--- src/rtl/fp8_result_display.sv ---
// Latches each valid FP8 adder result and shows it on one 7-segment digit
// as a timed sequence: high nibble, low nibble (with dp), blank gap.
module fp8_result_display #(
  parameter int unsigned HOLD_CYCLES = 12000000,
  parameter bit          LOOP        = 1'b1
) (
  input  logic       clk,
  input  logic       rst_n,
  input  logic       ena,
  input  logic [7:0] result_i,
  input  logic       result_valid_i,
  output logic [6:0] seg_o,
  output logic       dp_o,
  output logic       busy_o,
  output logic       done_o
);

  localparam int CW = ($clog2(HOLD_CYCLES + 1) < 1) ? 1 : $clog2(HOLD_CYCLES + 1);
  localparam logic [CW-1:0] LAST     = CW'(HOLD_CYCLES - 1);
  localparam logic [6:0]    SEG_DASH = 7'h40;

  typedef enum logic [1:0] {IDLE, HI, LO, GAP} state_t;

  state_t        state, state_nx;
  logic [CW-1:0] cnt, cnt_nx;
  logic [7:0]    held, held_nx;

  function automatic logic [6:0] hex7(input logic [3:0] n);
    case (n)
      4'h0: hex7 = 7'h3F;
      4'h1: hex7 = 7'h06;
      4'h2: hex7 = 7'h5B;
      4'h3: hex7 = 7'h4F;
      4'h4: hex7 = 7'h66;
      4'h5: hex7 = 7'h6D;
      4'h6: hex7 = 7'h7D;
      4'h7: hex7 = 7'h07;
      4'h8: hex7 = 7'h7F;
      4'h9: hex7 = 7'h6F;
      4'hA: hex7 = 7'h77;
      4'hB: hex7 = 7'h7C;
      4'hC: hex7 = 7'h39;
      4'hD: hex7 = 7'h5E;
      4'hE: hex7 = 7'h79;
      default: hex7 = 7'h71;
    endcase
  endfunction

  // A new strobe always wins, including over a GAP terminal count.
  always_comb begin
    state_nx = state;
    cnt_nx   = cnt;
    held_nx  = held;
    if (result_valid_i) begin
      state_nx = HI;
      cnt_nx   = '0;
      held_nx  = result_i;
    end else if (state != IDLE) begin
      if (cnt == LAST) begin
        cnt_nx = '0;
        case (state)
          HI:      state_nx = LO;
          LO:      state_nx = GAP;
          GAP:     state_nx = LOOP ? HI : IDLE;
          default: state_nx = IDLE;
        endcase
      end else begin
        cnt_nx = cnt + 1'b1;
      end
    end
  end

  // Outputs are decoded from the next state so the digit appears in the
  // same cycle the FSM enters a phase.
  always_ff @(posedge clk or negedge rst_n) begin
    if (!rst_n) begin
      state  <= IDLE;
      cnt    <= '0;
      held   <= 8'h00;
      seg_o  <= SEG_DASH;
      dp_o   <= 1'b0;
      busy_o <= 1'b0;
      done_o <= 1'b0;
    end else if (!ena) begin
      seg_o  <= 7'h00;
      dp_o   <= 1'b0;
      done_o <= 1'b0;
    end else begin
      state  <= state_nx;
      cnt    <= cnt_nx;
      held   <= held_nx;
      busy_o <= (state_nx != IDLE);
      done_o <= (state_nx == GAP) && (cnt_nx == LAST);
      case (state_nx)
        HI: begin
          seg_o <= hex7(held_nx[7:4]);
          dp_o  <= 1'b0;
        end
        LO: begin
          seg_o <= hex7(held_nx[3:0]);
          dp_o  <= 1'b1;
        end
        GAP: begin
          seg_o <= 7'h00;
          dp_o  <= 1'b0;
        end
        default: begin
          seg_o <= SEG_DASH;
          dp_o  <= 1'b0;
        end
      endcase
    end
  end

endmodule

--- config.mk ---
export PLATFORM = ihp-sg13g2
export DESIGN_NAME = fp8_result_display
export DESIGN_NICKNAME = d
export VERILOG_FILES = /design/src/rtl/fp8_result_display.sv
export SDC_FILE = /design/constraint.sdc
export NUM_CORES = 1
export LEC_CHECK = 0
export ABC_AREA = 1
export BUFFER_PORTS_ARGS = -buffer_cell sg13g2_buf_2
export CAP_MARGIN = 20
export CORE_ASPECT_RATIO = 2
export CORE_UTILIZATION = 30
export CTS_CLUSTER_SIZE = 8
export DETAILED_ROUTE_END_ITERATION = 8
export SLEW_MARGIN = 10
export SYNTH_ARGS = -nofsm -noshare
export SYNTH_HDL_FRONTEND = slang
export SYNTH_SLANG_ARGS = --single-unit
--- constraint.sdc ---
create_clock -name clk -period 3.6 [get_ports clk]
set_clock_uncertainty 0.1 [all_clocks]
set_input_delay 0.54 -clock clk [delete_from_list [all_inputs] [get_ports clk]]
set_output_delay 0.54 -clock clk [all_outputs]
set_load 0.02 [all_outputs]
### After elaboration in Yosys (flattened, before gate mapping)

Memory sizes are Yosys's and may differ from the RTL's.
Index checks and enable logic that the tools add are counted.

| operators by class | value |
|---|---|
| reductions and logical operators | 3 |
| mux-type cells | 13 |
| add/subtract/negate cells | 1 |
| equal/unequal tests | 8 |

Operators with widths:

| kind | number |
|---|---|
| 24-bit two-way mux | 3 |
| 24-bit == test, second input constant | 2 |
| 24-bit by 1-bit adder with 24-bit output, second input constant | 1 |
| 7-bit one-hot mux with 3 select lines | 1 |
| 2-bit == test, second input constant | 4 |
| 8-bit two-way mux | 1 |
| 7-bit two-way mux | 1 |
| 2-bit two-way mux | 3 |
| 2-bit one-hot mux with 3 select lines | 1 |
| 2-bit by 1-bit == test with 1-bit output, second input constant | 2 |
| 2-bit nonzero test | 2 |
| 1-bit two-way mux | 3 |
| 1-bit logical AND | 1 |

| word-level totals | value |
|---|---|
| input bits | 12 |
| word-level logic and storage cells | 34 |
| register bits | 44 |
| memory bits (read-only) | 224 |
| output and inout port bits | 10 |
| memories | 2 |

Memories:

| name | depth | bits a word | read ports | clocked after memory_dff | write ports | line | text |
|---|---|---|---|---|---|---|---|
| (no name shown) | 16 | 7 | 1 | 0 | 0 | 29 | `case (n)` |
| (no name shown) | 16 | 7 | 1 | 0 | 0 | 29 |  |

### Longest topological paths before layout

Gate-level depths: netlist of run 1.

| logic depth | value |
|---|---|
| word-level depth | 8 |
| depth in mapped cells | 15 |
| gate-level depth less buffers | 15 |

### Worst setup path before layout of run 1

No wires, ideal clock.

| timing path | value |
|---|---|
| path kind | input -> register |
| from | input port result_valid_i |
| to | register seg_o[0] |
| arrival time | 1478 ps |
| stages | 12 |
| required time | 3376 ps |
| path slack | 1898 ps |
| library setup time | 124 ps |
| cell sequence | buf_2 buf_1 nand2_1 inv_1 a21oi_1 inv_1 nor2_1 inv_1 nor2_1 inv_1 a22oi_1 o21ai_1 |

| on the way | value |
|---|---|
| longest elaborated chain between the ends | 4 |
| elaborated cells between the ends (all ways) | 9 |

RTL lines:

| element | line | text |
|---|---|---|
| from (decl) | 11 | `input logic result_valid_i,` |
| 8-bit two-way mux or 2-bit two-way mux (tied branches) | 54 | `if (result_valid_i) begin` |
| memory 16 x 7 bit, or another cell as far along | n/a |  |
| 7-bit one-hot mux with 3 select lines (*) | 94 | `case (state_nx)` |
| 7-bit two-way mux (*) | 84 | `end else if (!ena) begin` |
| to (signal assigned) | 96 | `seg_o <= hex7(held_nx[7:4]);` |
| to (signal assigned) | 100 | `seg_o <= hex7(held_nx[3:0]);` |
| to (decl) | 12 | `output logic [6:0] seg_o,` |

Mark *: on every way between the ends. The rest lies on a longest branch, timed or not.
A chain may end at the register's enable or synchronous reset.

### Final worst setup path of run 1

| timing path | value |
|---|---|
| from | input port result_valid_i |
| to | register done_o |

| on the way | value |
|---|---|
| longest elaborated chain between the ends | 4 |
| elaborated cells between the ends (all ways) | 6 |

RTL lines:

| element | line | text |
|---|---|---|
| 24-bit two-way mux or 2-bit two-way mux (tied branches) | 54 |  |
| 24-bit == test or 2-bit == test (tied branches) | 93 | `done_o <= (state_nx == GAP) && (cnt_nx == LAST);` |
| 1-bit logical AND (*) | 93 |  |
| 1-bit two-way mux (*) | 84 |  |
| to (signal assigned) | 93 |  |
| to (decl) | 15 | `output logic done_o` |

Marked as above.

==> qor.txt, run 1 <==
Max clock buf depth = 2
Detail Route Antenna Nets = 0
share of cells above drive strength 1 = 10.43%
DP HPWL = 9.161 mm
GR Util All Layers = 5.853%
max-cap violation count = 0
slowest CP cell = buf_1
Metal2 Wirelength = 6.501 mm
Hold Path End = held[5]$_DFFE_PN0P_
FP Rows = 48
Crit Path Class = in -> reg
Synth cell types = 26
vias = 2818
clock latency on the worst-skew pair = 0.18 ns
num tapcells = 0
Pleak = 699.4 nW
mux cell area share after synthesis = 0.3613%
Worst setup SP type = primary input
Die Span Y = 218.0 um
dpl ws = 1.528 ns
maximum vdd ir drop = 1483 uV
crit path time final = 1.912 ns
worst r2r src = cnt[2]$_DFFE_PN0P_
xor/xnor share of the synthesized area = 2.312%
CTS tree = done
largest net degree at the start of global routing = 9
compound-gate portion of the synthesized area = 15.46%
Reg clk slew, reported paths = 0.03 ns
initial antenna violation count = 0
setup TNS = 0 ns
Req. time, crit path = 3.55 ns
RSZ-0062 raised after global routing = no
io pins = 22
antenna diode count = 0
sequential share of the synthesized area = 42.92%
area delta synth->final = 9.646%
root buf cell = buf_8
Worst Hold Class = reg -> reg
Post-Syn Area = 0.005022 sq mm
postcts setup bufs = 0
# setup viols final = 0
Cells after DPL = 428
H-tree Lvls = 3
post-CTS sizing = 0
Max stage delay on crit path = 0.23 ns
pins over their fanout limit = 0
crit path cell chain = buf_2 > inv_2 > buf_1 > buf_1 > nand2_1 > nor2_1 > nand2_1 > nor2b_1 > nand3_1 > nor2_2 > nand2_2 > nor3_2
gr ovfl total = 0
Horiz. Die Dim = 126.5 um
actual slew at the worst max-slew pin = 0.3578 ns
largest cells by area after synthesis = dfrbpq_1, nand2_1, nor2_1
Placer Congestion = 0.4835
Final period util = 53.10%
CP arrival = 1.86 ns
Vias/cell = 6.390
top cell type's share of synthesized area = 42.92%
fin. max-slew vios = 0
Simple-Gate Fraction of Synth Area = 31.65%
vias in the first global route = 2550
largest family of logic cells by synthesized area = simple AND/OR/NAND/NOR gates
Final nets = 451
worst r2r path cells = 12
synth warn = 1
status = finished clean
Die Footprint = 0.02757 sq mm
Crit Reg-Reg Endpoint = done_o$_DFF_PN0_
crit-path max FO = 8
CORE AREA = 0.01655 sq mm
Power Density = 213.0 mW/mm^2
Post-Syn Nets = 408
smallest setup slack after layout = 1.688 ns
hold_sp = held[5]$_DFFE_PN0P_
synthesized instance count = 396
Initial Util = 30.35%
drt wl/cell = 25.17 um
total CTS buffers = 9
first-pass GRT wire length = 17.18 mm
DR WL Metal4 = 1.381 mm
Syn Area/Cell = 12.68 sq um
Synth Register Bits = 44
input/output buffers = 21
Metal3 routed WL = 3.215 mm
drt first pass iters = 5
WHS Path Cells = 2
fin cells = 441
DRC = 0
cts hold-fix bufs = 0
relative slew slack = 85.73%
Critical Path Sink Type = flip-flop
Max Freq = 0.5231 GHz
Hold Vio Cnt, Final = 0
CTS Sinks = 44
DR iter-0 viols = 240
reg2reg setup slack = 1.77 ns
WL final = 11.10 mm
leading area contributor after synthesis = dfrbpq_1
synthesized netlist by cell type:
master	n
xnor2_1	7
inv_2	1
nor3_1	4
inv_1	49
buf_1	7
o21ai_1	36
xor2_1	1
nor2b_1	3
nand2_1	84
a21oi_1	43
nor2_1	59
nor2b_2	2
buf_8	1
nand2b_1	10
mux2_1	1
a21oi_2	1
nand2b_2	1
dfrbpq_1	44
a21o_1	1
nand2_2	4
nor2_2	6
a22oi_1	3
nor3_2	1
buf_2	2
nand3_1	22
nand4_1	3
area by class of cell:
cell class / count / area (sq um)
fillers: 1160 / 11040
multi-input cells: 292 / 2500
flip-flops and latches: 44 / 2156
repair buffers: 42 / 342.9
inverters: 50 / 274.0
clock buffers: 9 / 212.3
clock inverters: 4 / 21.77
registers in the layout, summed over array words and instances (netlist names):
register and flops:
seg_o 7, state 2, done_o 1, dp_o 1, cnt 24, busy_o 1, held 8
worst max path at each step:
stage	startpoint	slack, ns	cells past startpoint	endpoint
final	result_valid_i	1.69	12	done_o$_DFF_PN0_
after global routing	result_valid_i	1.59	12	done_o$_DFF_PN0_
after CTS	result_valid_i	1.72	12	done_o$_DFF_PN0_
after detailed placement	result_valid_i	1.53	12	done_o$_DFF_PN0_
after global placement	result_valid_i	1.52	12	done_o$_DFF_PN0_
after floorplan	result_valid_i	1.90	12	seg_o[0]$_DFF_PN0_
cells in the final DEF (no fill, tap or decap), drive strengths merged, types with 3 or more instances in the layout:
cell type,Yosys,routed
nand2,88,88
nor2,65,65
inv,50,54
buf,10,51
dfrbpq,44,44
a21oi,44,44
o21ai,36,36
nand3,22,22
nand2b,11,11
xnor2,7,7
nor3,5,5
nor2b,5,5
nand4,3,3
a22oi,3,3
power by group:
| group | switching [mW] | total [mW] | internal (mW) |
|---|---|---|---|
| registers | 0.0140 | 0.709 | 0.695 |
| clock network | 0.134 | 0.321 | 0.187 |
| logic | 0.0959 | 0.142 | 0.0465 |
worst max-delay path: cells and delay by family:
family / cells / cell delay [ns]
buffers and inverters: 4 / 0.52
and+or+nand+nor: 8 / 0.80
logic make-up after synthesis:
| group | count (synthesis) |
|---|---|
| mux | 1 |
| buf+inv | 60 |
| compound gates | 84 |
| flops | 44 |
| xor+xnor | 8 |
| simple gates | 199 |
per-stage QoR:
step	hold WS (ns)	utilization, %	area, sq um	power, mW
after floorplan	0.1752	-	5022	0.8046
after global placement	0.1870	31.86	5273	0.8533
after detailed placement	0.1936	31.86	5273	0.8568
after CTS	0.2047	33.28	5507	1.180
after global routing	0.2240	33.28	5507	1.218
final	0.2077	33.28	5507	1.173
layer usage:
metal | vias to the layer above | GRT usage, % | share of wire [%]
Metal1 | 1392 | - | -
Metal2 | 1284 | 17.99 | 59
Metal3 | 142 | 5.758 | 29
Metal4 | 0 | 1.172 | 12
Metal5 | - | 0 | 0
Power figures use the tool's default switching activity.
==> inputs of run 2 (changes only) <==
clock period = 1.8 ns   (was 3.6 ns; I/O delays follow)
==> qor.txt, run 2 (same netlist as run 1, synthesis figures left out) <==
Final nets = 468
Final Util = 34.10%
dpl cell area = 0.005360 sq mm
busiest grt layer = Metal2
Critical Path Sink Type = flip-flop
slowest CP cell = dfrbpq_1
cts hold-fix bufs = 0
Max stage delay on crit path = 0.20 ns
area delta synth->final = 12.36%
first-pass GRT wire length = 16.49 mm
RSZ-0062 raised after global routing = no
initial antenna violation count = 0
Hold Vio Cnt, Final = 0
Worst Hold Class = reg -> reg
Final period util = 94.05%
CTS tree = done
Req. time, crit path = 1.75 ns
relative slew slack = 89.73%
DRC = 0
vias = 2808
setup TNS = 0 ns
Max clock buf depth = 2
antenna diode count = 0
crit path time final = 1.693 ns
CP arrival = 1.64 ns
maximum vdd ir drop = 3644 uV
input/output buffers = 21
Crit path buffers/inverters = 0
pins over their fanout limit = 0
crit path cell chain = nand2_1 > nor2_2 > nand4_1 > nor2_2 > nand3_1 > nor2b_2 > nand2_1 > nand2b_2 > nand2_2 > nor2_1 > nand2_1 > nor3_2
fillcell total = 1152
FP Rows = 48
num tapcells = 0
most frequent cells in the layout = nand2_1, nor2_1, inv_1, dfrbpq_1, a21oi_1
gr ovfl total = 0
Horiz. Die Dim = 126.5 um
largest net degree at the start of global routing = 9
post-route cell area = 0.005643 sq mm
Power Density = 414.8 mW/mm^2
crit-path max FO = 6
Detail Route Antenna Nets = 0
H-tree Lvls = 3
Placer Congestion = 0.4778
CTS Sinks = 44
status = finished clean
Vias/cell = 6.131
family with the most delay on the worst path = simple AND/OR/NAND/NOR gates
DR iter-0 viols = 228
Crit Path Class = reg -> reg
max-cap violation count = 0
registers with the most flip-flops = cnt x24, held x8, seg_o x7
GR Metal4 Demand/Resource = 0.1841%
share of cells above drive strength 1 = 10.92%
CORE AREA = 0.01655 sq mm
GR Util All Layers = 5.524%
vias in the first global route = 2553
grt Metal3 use = 5.928%
Pleak = 692.0 nW
most common cell after layout, fill and taps aside = nand2_1
drt first pass iters = 4
root buf cell = buf_8
WL final = 10.68 mm
GR Metal2 Demand/Resource = 17.27%
Max Freq = 0.5907 GHz
largest reg by FF count = cnt
Initial Util = 30.35%
# setup viols final = 0
actual slew at the worst max-slew pin = 0.2576 ns
clock latency on the worst-skew pair = 0.18 ns
Reg clk slew, reported paths = 0.03 ns
Worst setup SP type = flip-flop
drt wl/cell = 23.31 um
io pins = 22
DP HPWL = 8.657 mm
Die Span Y = 218.0 um
total CTS buffers = 9
Die Footprint = 0.02757 sq mm
max FFs per register = 24
Worst path most repeated cell = nand2_1
fin. max-slew vios = 0
hold_ws = 0.1998 ns
==> run 2: per-layer routing <==
metal   up-vias  routed length, um
Metal5        -                 37
Metal4        5                970
Metal3      112               3338
Metal2     1267               6331
Metal1     1424                  -
==> run 2: per-stage QoR <==
step,setup slack (ns),power (mW),cells
global route,0.004438,2.435,458
CTS,0.1114,2.359,453
global placement,0.1315,1.706,440
finish,0.1071,2.341,458
floorplan,0.3272,1.609,396
detailed placement,0.1272,1.714,440
==> run 2: final timing paths <==
kind                                       end  cells after the start                start  slack [ns]
max                           done_o$_DFF_PN0_                     12   cnt[2]$_DFFE_PN0P_        0.11
min                        held[1]$_DFFE_PN0P_                      2  held[1]$_DFFE_PN0P_        0.20
max reg2reg                   done_o$_DFF_PN0_                     12   cnt[2]$_DFFE_PN0P_        0.11
min reg2reg                held[1]$_DFFE_PN0P_                      2  held[1]$_DFFE_PN0P_        0.20
max in group asynchronous   cnt[3]$_DFFE_PN0P_                      3                rst_n        0.84
min in group asynchronous  cnt[20]$_DFFE_PN0P_                      1                rst_n        0.21
==> run 2: tightest hold or removal path, stage by stage (launching register included) <==
cell      delay [ns]
dfrbpq_1        0.18
nor2_1          0.06
a21oi_1         0.03
==> run 2: area by class of cell <==
| type | count | area, sq um | area share (%) |
|---|---|---|---|
| flip-flops and latches | 44 | 2156 | 38.20 |
| inverters | 50 | 274.0 | 4.855 |
| multi-input cells | 292 | 2511 | 44.50 |
| repair buffers | 59 | 468.1 | 8.296 |
| clock buffers | 9 | 212.3 | 3.762 |
| clock inverters | 4 | 21.77 | 0.3859 |
==> run 2: repair_timing <==
item	in CTS	in global routing
setup buffers	0	5
resized for setup	0	4
endpoints found under the setup margin	0	8
==> run 2: where the power goes <==
group | internal [mW] | switching (mW)
registers | 1.39 | 0.0259
logic | 0.0986 | 0.190
clock network | 0.374 | 0.262
==> inputs of run 3 (changes only) <==
RECOVER_POWER = 100   (was unset)
==> qor.txt, run 3 (same netlist as run 1, synthesis figures left out) <==
Critical Path Source = cnt[2]$_DFFE_PN0P_
Die Footprint = 0.02757 sq mm
Worst Hold Class = reg -> reg
most common cell after layout, fill and taps aside = nand2_1
input/output buffers = 21
num tapcells = 0
total CTS buffers = 9
maximum vdd ir drop = 3645 uV
Metal2 Wirelength = 6.241 mm
smallest setup slack after layout = 0.1190 ns
gr ovfl total = 0
# setup viols final = 0
first-pass GRT wire length = 16.49 mm
Crit Reg-Reg Endpoint = done_o$_DFF_PN0_
fin. max-slew vios = 0
crit path time final = 1.681 ns
cts hold-fix bufs = 0
Placer Congestion = 0.4778
vias = 2809
Cells after DPL = 440
CORE AREA = 0.01655 sq mm
actual slew at the worst max-slew pin = 0.2584 ns
initial antenna violation count = 0
Vias/cell = 6.133
drt wl/cell = 23.20 um
share of cells above drive strength 1 = 7.860%
drt first pass iters = 4
CP Depth = 11
Max Freq = 0.5949 GHz
registers with the most flip-flops = cnt x24, held x8, seg_o x7
WL final = 10.63 mm
DR WL Metal4 = 1.004 mm
Critical Path Sink Type = flip-flop
max-cap violation count = 0
Crit Path Class = reg -> reg
reg2reg setup slack = 0.12 ns
slowest CP cell = dfrbpq_1
worst r2r path cells = 11
Req. time, crit path = 1.75 ns
H-tree Lvls = 3
most frequent cells in the layout = nand2_1, nor2_1, inv_1, buf_1, dfrbpq_1
Metal3 routed WL = 3.359 mm
Crit path buffers/inverters = 0
pins over their fanout limit = 0
root buf cell = buf_8
busiest grt layer = Metal2
grt Metal3 use = 5.928%
WHS Path Cells = 2
GR Util All Layers = 5.524%
GR Metal4 Demand/Resource = 0.1841%
DRC = 0
Power Density = 415.4 mW/mm^2
Hold Vio Cnt, Final = 0
max FFs per register = 24
CTS Sinks = 44
vias in the first global route = 2553
Detail Route Antenna Nets = 0
status = finished clean
clock latency on the worst-skew pair = 0.18 ns
io pins = 22
DP HPWL = 8.657 mm
area delta synth->final = 11.85%
relative slew slack = 89.69%
Final nets = 468
largest reg by FF count = cnt
Horiz. Die Dim = 126.5 um
GR Metal2 Demand/Resource = 17.27%
Die Span Y = 218.0 um
Worst setup SP type = flip-flop
antenna diode count = 0
Power, Total = 2.333 mW
setup TNS = 0 ns
Pleak = 693.4 nW
Final period util = 93.39%
dpl ws = 0.1272 ns
FP Rows = 48
largest net degree at the start of global routing = 9
hold_ws = 0.1995 ns
DR iter-0 viols = 196
fin cells = 458
RSZ-0062 raised after global routing = no
family with the most delay on the worst path = simple AND/OR/NAND/NOR gates
Reg clk slew, reported paths = 0.03 ns
crit path cell chain = nand2_1 > nor2_2 > nand4_1 > nor2_2 > nand3_1 > nor2b_2 > xnor2_1 > nand2_2 > nor2b_2 > nand2_2 > nor3_2
CP arrival = 1.63 ns
Initial Util = 30.35%
CTS tree = done
Max stage delay on crit path = 0.20 ns
crit-path max FO = 6
Max clock buf depth = 2
Setup crit end = done_o$_DFF_PN0_
worst r2r src = cnt[2]$_DFFE_PN0P_
## run 3: cell count changes in the layout (fill, tap and decap cells not counted)
cell and change:
buf_1 +13, inv_1 +1, buf_2 -13, inv_2 -1
## run 3: power by group
| part | internal [mW] | switching (mW) |
|---|---|---|
| Clock | 0.374 | 0.260 |
| Combinational | 0.0939 | 0.189 |
| Sequential | 1.39 | 0.0255 |
## run 3: repair_timing
item                       4_1_cts  5_1_grt
setup buffers                    0        5
setup endpoints to repair        0        8
resized for setup                0        4
## run 3: worst reg2reg max path, delay by kind of cell (launching register included)
kind | cells | stage delay (ns)
and+or+nand+nor | 10 | 1.11
xor gates and xnor gates | 1 | 0.15
DFF | 1 | 0.20
## run 3: area by class of cell
type                       count  area [sq um]
fill                        1150         10930
multi-input combinational    292          2511
sequential                    44          2156
timing repair buffer          59         444.5
inverter                      50         272.2
clock buffer                   9         212.3
clock inverter                 4         21.77
## run 3: how the worst min path moves through the flow
stage | startpoint | endpoint | slack (ns)
5_1_grt | held[1]$_DFFE_PN0P_ | held[1]$_DFFE_PN0P_ | 0.22
4_1_cts | rst_n | cnt[20]$_DFFE_PN0P_ | 0.20
3_3_place_gp | held[1]$_DFFE_PN0P_ | held[1]$_DFFE_PN0P_ | 0.19
3_5_place_dp | held[1]$_DFFE_PN0P_ | held[1]$_DFFE_PN0P_ | 0.19
2_1_floorplan | held[1]$_DFFE_PN0P_ | held[1]$_DFFE_PN0P_ | 0.18
6_report | held[1]$_DFFE_PN0P_ | held[1]$_DFFE_PN0P_ | 0.20
## run 3: layer usage
| layer | part of all wire (%) | vias up |
|---|---|---|
| Metal1 | - | 1428 |
| Metal2 | 59 | 1260 |
| Metal3 | 32 | 118 |
| Metal4 | 9.4 | 3 |
| Metal5 | 0.20 | - |
## run 3: per-stage QoR
step	instance area, sq um	utilization [%]
after floorplan	5022	-
after global placement	5360	32.39
after detailed placement	5360	32.39
after CTS	5594	33.80
after global routing	5617	33.95
final	5617	33.95
